**src/rtl/fibo_request_sequencer.sv**
```systemverilog
// Fibonacci request sequencer: FIFO-buffered START/DONE initiator.
// Optional watchdog enabled by defining FIBO_TIMEOUT_EN.
module fibo_request_sequencer #(
  parameter int SIZE     = 4,
  parameter int DEPTH    = 4,
  parameter int MAX_WAIT = 255
) (
  input  logic            CLK,
  input  logic            RST,
  input  logic            req_valid,
  output logic            req_ready,
  input  logic [SIZE-1:0] req_count,
  output logic            START,
  output logic [SIZE-1:0] count,
  input  logic            DONE,
  input  logic [SIZE-1:0] data_out,
  output logic            rsp_valid,
  input  logic            rsp_ready,
  output logic [SIZE-1:0] rsp_count,
  output logic [SIZE-1:0] rsp_data,
  output logic            rsp_err,
  output logic            busy
);

  localparam int AW = $clog2(DEPTH);

  typedef enum logic [2:0] {
    S_IDLE,
    S_ISSUE,
    S_ARM,
    S_WAIT,
    S_RESP
  } state_t;

  state_t state;
  state_t state_nx;

  logic [SIZE-1:0] mem [DEPTH];
  logic [AW:0]     wr_ptr;
  logic [AW:0]     rd_ptr;
  logic            empty;
  logic            full;
  logic            push;
  logic            pop;
  logic            timeout;
  logic            finish;

  assign empty = (wr_ptr == rd_ptr);
  assign full  = (wr_ptr[AW] != rd_ptr[AW]) &&
                 (wr_ptr[AW-1:0] == rd_ptr[AW-1:0]);

  assign req_ready = !full;
  assign push      = req_valid && req_ready;
  assign pop       = (state == S_IDLE) && !empty;
  assign finish    = (state == S_WAIT) && (DONE || timeout);

  always_ff @(posedge CLK) begin
    if (push) begin
      mem[wr_ptr[AW-1:0]] <= req_count;
    end
  end

  always_ff @(posedge CLK) begin
    if (!RST) begin
      wr_ptr <= '0;
      rd_ptr <= '0;
    end else begin
      if (push) wr_ptr <= wr_ptr + 1'b1;
      if (pop)  rd_ptr <= rd_ptr + 1'b1;
    end
  end

`ifdef FIBO_TIMEOUT_EN
  localparam int CW = $clog2(MAX_WAIT + 1);

  logic [CW-1:0] wait_cnt;

  always_ff @(posedge CLK) begin
    if (!RST) begin
      wait_cnt <= '0;
    end else if (state == S_ARM) begin
      wait_cnt <= '0;
    end else if (state == S_WAIT) begin
      wait_cnt <= wait_cnt + CW'(1);
    end
  end

  // Fires on the WAIT cycle whose increment would reach the limit
  assign timeout = (state == S_WAIT) && !DONE &&
                   (wait_cnt == CW'(MAX_WAIT - 1));
`else
  assign timeout = 1'b0;
`endif

  always_ff @(posedge CLK) begin
    if (!RST) begin
      state <= S_IDLE;
    end else begin
      state <= state_nx;
    end
  end

  always_comb begin
    state_nx = state;
    unique case (state)
      S_IDLE:  if (!empty) state_nx = S_ISSUE;
      S_ISSUE: state_nx = S_ARM;
      S_ARM:   state_nx = S_WAIT;
      S_WAIT:  if (DONE || timeout) state_nx = S_RESP;
      S_RESP:  if (rsp_ready) state_nx = S_IDLE;
      default: state_nx = S_IDLE;
    endcase
  end

  always_comb begin
    START = (state == S_ISSUE);
    busy  = (state != S_IDLE);
  end

  always_ff @(posedge CLK) begin
    if (!RST) begin
      count     <= '0;
      rsp_valid <= 1'b0;
      rsp_count <= '0;
      rsp_data  <= '0;
      rsp_err   <= 1'b0;
    end else begin
      if (pop) begin
        count <= mem[rd_ptr[AW-1:0]];
      end
      if (finish) begin
        rsp_valid <= 1'b1;
        rsp_count <= count;
        rsp_data  <= DONE ? data_out : '0;
        rsp_err   <= timeout;
      end else if (state == S_RESP && rsp_ready) begin
        rsp_valid <= 1'b0;
      end
    end
  end

endmodule
```
**config.mk**
```make
export PLATFORM = asap7
export DESIGN_NAME = fibo_request_sequencer
export DESIGN_NICKNAME = d
export VERILOG_FILES = /design/src/rtl/fibo_request_sequencer.sv
export SDC_FILE = /design/constraint.sdc
export NUM_CORES = 1
export LEC_CHECK = 0
export ABC_AREA = 1
export BUFFER_PORTS_ARGS = -buffer_cell BUFx3_ASAP7_75t_R
export CORE_MARGIN = 1
export CORE_UTILIZATION = 40
export CORNER = BC
export CTS_BUF_LIST = BUFx2_ASAP7_75t_R BUFx4_ASAP7_75t_R BUFx8_ASAP7_75t_R
export CTS_CLUSTER_DIAMETER = 8
export DETAILED_ROUTE_END_ITERATION = 10
export PLACE_DENSITY_LB_ADDON = 0.3
export SLEW_MARGIN = 10
export SYNTH_ARGS = -nofsm -noshare
export SYNTH_HDL_FRONTEND = slang
export SYNTH_SLANG_ARGS = --single-unit
```
**constraint.sdc**
```tcl
# times in ps, capacitances in fF
create_clock -name CLK -period 230 [get_ports CLK]
set_clock_uncertainty 5 [all_clocks]
set_input_delay 23 -clock CLK [delete_from_list [all_inputs] [get_ports CLK]]
set_output_delay 23 -clock CLK [all_outputs]
set_load 0.5 [all_outputs]
```
==> summary.md, run 1 <==
| Metric | Value |
|---|---|
| Synth Instances | 221 |
| Worst r2r src | rd_ptr[1]$_SDFFE_PN0P_ |
| Core Rows | 30 |
| Routed len/inst | 1.32 um |
| Initial Util | 0.413 |
| Dominant synthesized flop cell | DFFHQNx1 |
| Die footprint | 106 um^2 |
| Setup TNS | 0 ps |
| Leakage | 20.3 nW |
| DRT M2 WL | 193 um |
| Most frequent cell after synthesis | INVx1 |
| Crit path time final | 203 ps |
| Utilization after layout | 0.494 |
| Critical path fanouts, max | 12 |
| DRT antenna net count | 0 |
| DRC | 0 |
| Rel. slew slack | 0.745 |
| CP Data Required Time | 253 ps |
| Die Height | 10.3 um |
| Global-route wire length before repair | 756 um |
| Actual slew at the worst max-slew pin | 81.7 ps |
| Global route overflow | 0 |
| Htree depth | 2 |
| Design Area, Final | 32.8 um^2 |
| Reg2reg setup slack | 27 ps |
| Asr flop ratio synth | 0 |
| Critical path's top delay family | simple AND/OR/NAND/NOR gates |
| Hold wc startpoint | rsp_ready |
| Clk root buf | BUFx2 |
| Synth area leader | DFFHQNx1 |
| Ranking of synthesized cells by area | DFFHQNx1 40%, OAI21x1 8.9%, NAND2x1 8.6% |
| Cells after DPL | 305 |
| Deepest clock path buffer count | 2 |
| Psw | 0.323 mW |
| Layout Cells excl Fill | 327 |
| Boundary Pins | 30 |
| Pint | 0.570 mW |
| Arrival time at the worst endpoint | 226 ps |
| Count of final max-slew check failures | 0 |
| Via density per instance | 5.40 |
| Worst Setup Start Kind | flop |
| Drt total wl | 432 um |
| # diodes | 0 |
| Post-CTS setup-driven buffer insertion count | 0 |
| Placeable Area | 66.5 um^2 |
| Worst path bufs/invs | 1 |
| Clk pwr share | 0.146 |
| Number of port buffers | 28 |
| Max cap viols | 0 |
| M4 WL | 26 um |
| Fmax | 4.92 GHz |
| Power share of the combinational group | 0.427 |
| Synthesized Nets | 234 |
| Fill cells | 349 |
| Synth Warn # | 1 |
| Largest net degree at the start of global routing | 17 |
| Average size of a mapped cell | 0.124 um^2 |
| Hpwl dp | 320 um |
| Crit end category | flop |
| Nets | 279 |
| CP peak stage delay | 56 ps |
| Critical R2R Capture | rd_ptr[2]$_SDFFE_PN0P_ |
| Final count of negative-setup-slack endpoints | 0 |
| Fin crit share | 0.883 |
| Reg clk slew, reported paths | 30 ps |
| Synth cell types | 23 |
| Synth top area share | 0.403 |
| Post-Syn Area | 27.5 um^2 |
| Sw frac | 0.362 |
| Routed via count | 1765 |
| Fraction of layout cells with a size suffix above 1 | 0.322 |
| Register area share after synthesis | 0.403 |
| Die width | 10.3 um |
| Crit path kind | reg2reg |
| DP Area | 31.2 um^2 |
| Hold WC Path Type | in2reg |
| Power Density | 27200 nW/um^2 |
| Yosys reg bits | 38 |
| GPL Wtd Cong | 0.501 |
| Hold_ws | 6.97 ps |
| RSZ-0062 raised after global routing | false |
| Crit path top cell by count | NAND2x1 |
| Post-synth top cells | 43 x INVx1, 38 x DFFHQNx1, 27 x NAND2x1, 21 x OAI21x1 |
| Status | finished, final reports clean |
| Tot GR Track Use | 0.0538 |
| Clock Latency Late Sink | 39 ps |
| DR WL M3 | 204 um |
| Clock Sinks | 38 |
| Seq pwr share | 0.427 |
| WHS Path Cells | 4 |
| Maximum VDD drop | 5.79 mV |
| Crit-path slowest cell | DFFHQNx1 |
| CTS tree | built |
| Vias in the first global route | 1700 |
| Layout area overhead | 19.6% |
| Final Hold Viols | 0 |
| Reg2Reg Depth | 7 |
| Hold endpoint | rsp_valid$_SDFFE_PN0P_ |
| Initial DRC count | 23 |
| First-pass DRT Iterations | 3 |
| Cts bufs inserted | 5 |
| Critical-path cell list | XOR2x2 > NOR2x2 > NAND2x1 > NAND2x1 > INVx1 > NAND2x1 > AOI21x1 |
-- worst min-delay path: stages --
cell and delay, ps:
BUFx2 10, BUFx3 12, AO21x1 14, AOI21x1 6
-- cell usage in the layout (no fill, tap or decap) --
cell type  instances
XOR2x2             5
AO21x1            17
NOR2x1            13
INVx1             43
OAI21x1           21
BUFx3             31
AND3x1             4
XOR2x1             1
NAND3x1            2
DFFHQNx1          38
OA21x2            17
NAND2x2            2
OR3x1              1
NAND2x1           27
BUFx2             19
AOI22x1            4
TIELOx1            1
INVx3              1
NOR2x2             1
INVx4              2
AND2x2             7
AOI21x1            9
XNOR2x2            1
-- repair_timing --
action	in CTS	in global routing
hold buffers	10	4
hold endpoints to repair	25	4
gates resized for setup	0	0
-- sequential cells by signal, summed over array words and instances, names as in the netlist --
signal and cells:
rsp_count 4, rsp_data 4, mem 16, wr_ptr 3, state 3, rd_ptr 3
count 4, rsp_valid 1
-- per-layer routing --
| layer | global-route usage | share of wire |
|---|---|---|
| M7 | 0 | 0 |
| M6 | 0 | 0 |
| M5 | 0.0129 | 0.019 |
| M4 | 0.0202 | 0.060 |
| M3 | 0.0980 | 0.47 |
| M2 | 0.132 | 0.45 |
-- layout make-up --
type,instances,area [um^2],share of cell area
Multi-Input combinational cell,132,13.7,0.419
Sequential cell,38,11.1,0.337
Timing Repair Buffer,45,3.73,0.114
Inverter,43,1.88,0.0573
Tap cell,60,1.75,0.0533
Clock buffer,5,0.365,0.0111
Clock inverter,3,0.248,0.00755
Tie cell,1,0.0437,0.00133
-- power by group through the flow --
stage	clock network, mW	registers (mW)	logic [mW]
CTS	0.132	0.381	0.384
floorplan	0	0.388	0.328
finish	0.131	0.381	0.381
global route	0.139	0.384	0.403
global placement	0	0.391	0.378
detailed placement	0	0.392	0.378
-- how the worst max path moves through the flow --
| stage | end | from | cells past startpoint | slack (ps) |
|---|---|---|---|---|
| final | rd_ptr[2]$_SDFFE_PN0P_ | rd_ptr[1]$_SDFFE_PN0P_ | 7 | 27 |
| after global routing | rd_ptr[0]$_SDFFE_PN0P_ | wr_ptr[1]$_SDFFE_PN0P_ | 6 | 17 |
| after CTS | rd_ptr[0]$_SDFFE_PN0P_ | wr_ptr[1]$_SDFFE_PN0P_ | 6 | 26 |
| after detailed placement | rd_ptr[0]$_SDFFE_PN0P_ | wr_ptr[1]$_SDFFE_PN0P_ | 6 | 27 |
| after global placement | rd_ptr[0]$_SDFFE_PN0P_ | wr_ptr[1]$_SDFFE_PN0P_ | 6 | 27 |
| after floorplan | mem[2][0]$_DFFE_PP_ | rd_ptr[1]$_SDFFE_PN0P_ | 6 | 40 |
-- metrics by stage --
step | power [mW] | setup WS [ps]
global placement | 0.769 | 26.7
finish | 0.892 | 26.8
detailed placement | 0.769 | 27.1
CTS | 0.897 | 25.7
global route | 0.927 | 16.7
floorplan | 0.716 | 39.8
-- logic make-up after synthesis --
group	synth area share
other	0.00159
AOI/OAI and AO/OA	0.266
and+or+nand+nor	0.193
xor gates and xnor gates	0.0414
buffers and inverters	0.0945
DFF	0.403
(Power assumes the default switching activity.)
==> inputs of run 2 (changes only) <==
--- a/config.mk
+++ b/config.mk
@@ -8,7 +8,7 @@
 export ABC_AREA = 1
 export BUFFER_PORTS_ARGS = -buffer_cell BUFx3_ASAP7_75t_R
 export CORE_MARGIN = 1
-export CORE_UTILIZATION = 40
+export CORE_UTILIZATION = 35
 export CORNER = BC
 export CTS_BUF_LIST = BUFx2_ASAP7_75t_R BUFx4_ASAP7_75t_R BUFx8_ASAP7_75t_R
 export CTS_CLUSTER_DIAMETER = 8
==> constraint.sdc (replaced) <==
# times in ps, capacitances in fF
create_clock -name CLK -period 230 [get_ports CLK]
set_clock_uncertainty 5 [all_clocks]
set_input_delay 0 -clock CLK [delete_from_list [all_inputs] [get_ports CLK]]
set_output_delay 0 -clock CLK [all_outputs]
set_load 0.5 [all_outputs]
==> run 2 against run 1 <==
Against the previous run:
- critical path depth is 1 lower
- largest cell class unchanged
- worst setup slack worse by 1.2 ps
- register-to-register slack is essentially flat
- sequential share of layout area decreased by 1.7 points
- highest routed layer unchanged
- die area increased by 11%
==> summary.md, run 2 (synthesis gave the netlist of run 1 again) <==
| Metric | Value |
|---|---|
| Initial Util | 0.361 |
| DRC | 0 |
| Nets | 300 |
| Reg2Reg Depth | 6 |
| Actual slew at the worst max-slew pin | 82.1 ps |
| Layout area overhead | 25.8% |
| # diodes | 0 |
| Reg2reg setup slack | 26 ps |
| Die width | 10.9 um |
| Clk pwr share | 0.151 |
| GPL Wtd Cong | 0.511 |
| Reg clk slew, reported paths | 27 ps |
| CP peak stage delay | 53 ps |
| Hold_ws | 1.51 ps |
| Clk root buf | BUFx2 |
| Core Rows | 32 |
| Post-CTS Hold Buffers | 34 |
| Crit path launch | wr_ptr[1]$_SDFFE_PN0P_ |
| Worst Setup Start Kind | flop |
| Number of port buffers | 28 |
| Seq pwr share | 0.416 |
| Utilization after layout | 0.455 |
| Count of final max-slew check failures | 0 |
| DRT antenna net count | 0 |
| Via density per instance | 5.22 |
| CTS tree | built |
| Tot GR Track Use | 0.0511 |
| Power Density | 26300 nW/um^2 |
| Global route overflow | 0 |
| Max cap viols | 0 |
| Crit path kind | reg2reg |
| Leakage | 21.5 nW |
| Most frequent cells in the layout | 43 x INVx1, 40 x BUFx2, 38 x DFFHQNx1 |
| Critical path fanouts, max | 12 |
| Worst r2r src | wr_ptr[1]$_SDFFE_PN0P_ |
| Maximum VDD drop | 4.43 mV |
| Crit path capture | rd_ptr[0]$_SDFFE_PN0P_ |
| Placeable Area | 76.0 um^2 |
| Dpl ws | 28.9 ps |
| Boundary Pins | 30 |
| Fraction of layout cells with a size suffix above 1 | 0.372 |
| Routed via count | 1838 |
| Htree depth | 2 |
| Arrival time at the worst endpoint | 228 ps |
| Clock Latency Late Sink | 39 ps |
| Fmax | 4.89 GHz |
| Initial DRC count | 46 |
| Drt total wl | 451 um |
| Cts bufs inserted | 5 |
| Sw frac | 0.345 |
| Post-cts repair resize count | 0 |
| Hold WC Path Type | in2reg |
| Psw | 0.315 mW |
| Final Hold Viols | 0 |
| Routed len/inst | 1.28 um |
| Deepest clock path buffer count | 2 |
| Setup TNS | 0 ps |
| Crit-path slowest cell | DFFHQNx1 |
| Fin crit share | 0.888 |
| Fill cells | 403 |
| Post-CTS setup-driven buffer insertion count | 0 |
| Final count of negative-setup-slack endpoints | 0 |
| Crit path time final | 204 ps |
| Critical R2R Capture | rd_ptr[0]$_SDFFE_PN0P_ |
| CP Data Required Time | 253 ps |
| Die footprint | 118 um^2 |
| Global-route wire length before repair | 792 um |
| Max reg flops | 16 |
| Die Height | 10.9 um |
| Hpwl dp | 333 um |
| Vias in the first global route | 1851 |
| Status | finished, final reports clean |
| Power share of the combinational group | 0.433 |
| Register cell area after layout | 11.1 um^2 |
| Multi-input logic area | 13.7 um^2 |
| First-pass DRT Iterations | 2 |
| RSZ-0062 raised after global routing | false |
| Commonest non-fill, non-tap cell in the layout | INVx1 |
| Clock Sinks | 38 |
| Rel. slew slack | 0.743 |
| Largest net degree at the start of global routing | 17 |
| Min setup slack post-route | 25.7 ps |
| Crit end category | flop |
| Critical-path cell list | XOR2x2 > NOR2x2 > NAND2x1 > NAND2x1 > XOR2x2 > NOR2x1 |
| Pint | 0.596 mW |
## run 2: cell count changes in the layout (fill, tap and decap cells not counted), sizes merged
| cell | previous run | this run |
|---|---|---|
| BUF | 50 | 73 |
| INV | 46 | 44 |
## run 2: worst min-delay path by stage
stage,start,end,slack [ps],depth (start not counted)
floorplan,data_out[0],rsp_data[0]$_SDFFE_PN0P_,0.6,1
CTS,req_valid,wr_ptr[1]$_SDFFE_PN0P_,0.4,6
finish,req_valid,wr_ptr[1]$_SDFFE_PN0P_,2,6
global route,req_valid,wr_ptr[1]$_SDFFE_PN0P_,0.7,6
global placement,data_out[0],rsp_data[0]$_SDFFE_PN0P_,12,2
detailed placement,data_out[2],rsp_data[2]$_SDFFE_PN0P_,11,2
## run 2: critical path: cells and delay by family (launching register included)
family	cells	cell delay, ps
simple gates	4	67
flops	1	53
xor+xnor	2	66
## run 2: final cells by class
cell class / count / area share
Inverter: 43 / 0.0544
Tie cell: 1 / 0.00127
Tap cell: 64 / 0.0540
Clock inverter: 1 / 0.00169
Sequential cell: 38 / 0.321
Multi-Input combinational cell: 132 / 0.398
Clock buffer: 7 / 0.0177
Timing Repair Buffer: 66 / 0.153
## run 2: metrics by stage
step | cell area [um^2] | cells | power, mW
CTS | 34.6 | 352 | 0.920
finish | 34.6 | 352 | 0.911
floorplan | 27.5 | 221 | 0.716
global route | 34.6 | 352 | 0.946
global placement | 31.4 | 310 | 0.772
detailed placement | 31.4 | 310 | 0.773
## run 2: per-layer routing
layer  global-route usage  wire, um  up-vias
M5                 0.0177        11        0
M4                 0.0174        24       12
M6                      0         0        0
M2                  0.115       199      953
M1                      -         -      819
M3                 0.0988       215       54
M7                      0         0        -
## run 2: power groups by stage
stage / sequential (mW) / combinational, mW / clock [mW]
after CTS: 0.379 / 0.399 / 0.142
final: 0.379 / 0.395 / 0.138
after global routing: 0.383 / 0.416 / 0.147
after floorplan: 0.388 / 0.328 / 0
after global placement: 0.390 / 0.382 / 0
after detailed placement: 0.390 / 0.383 / 0
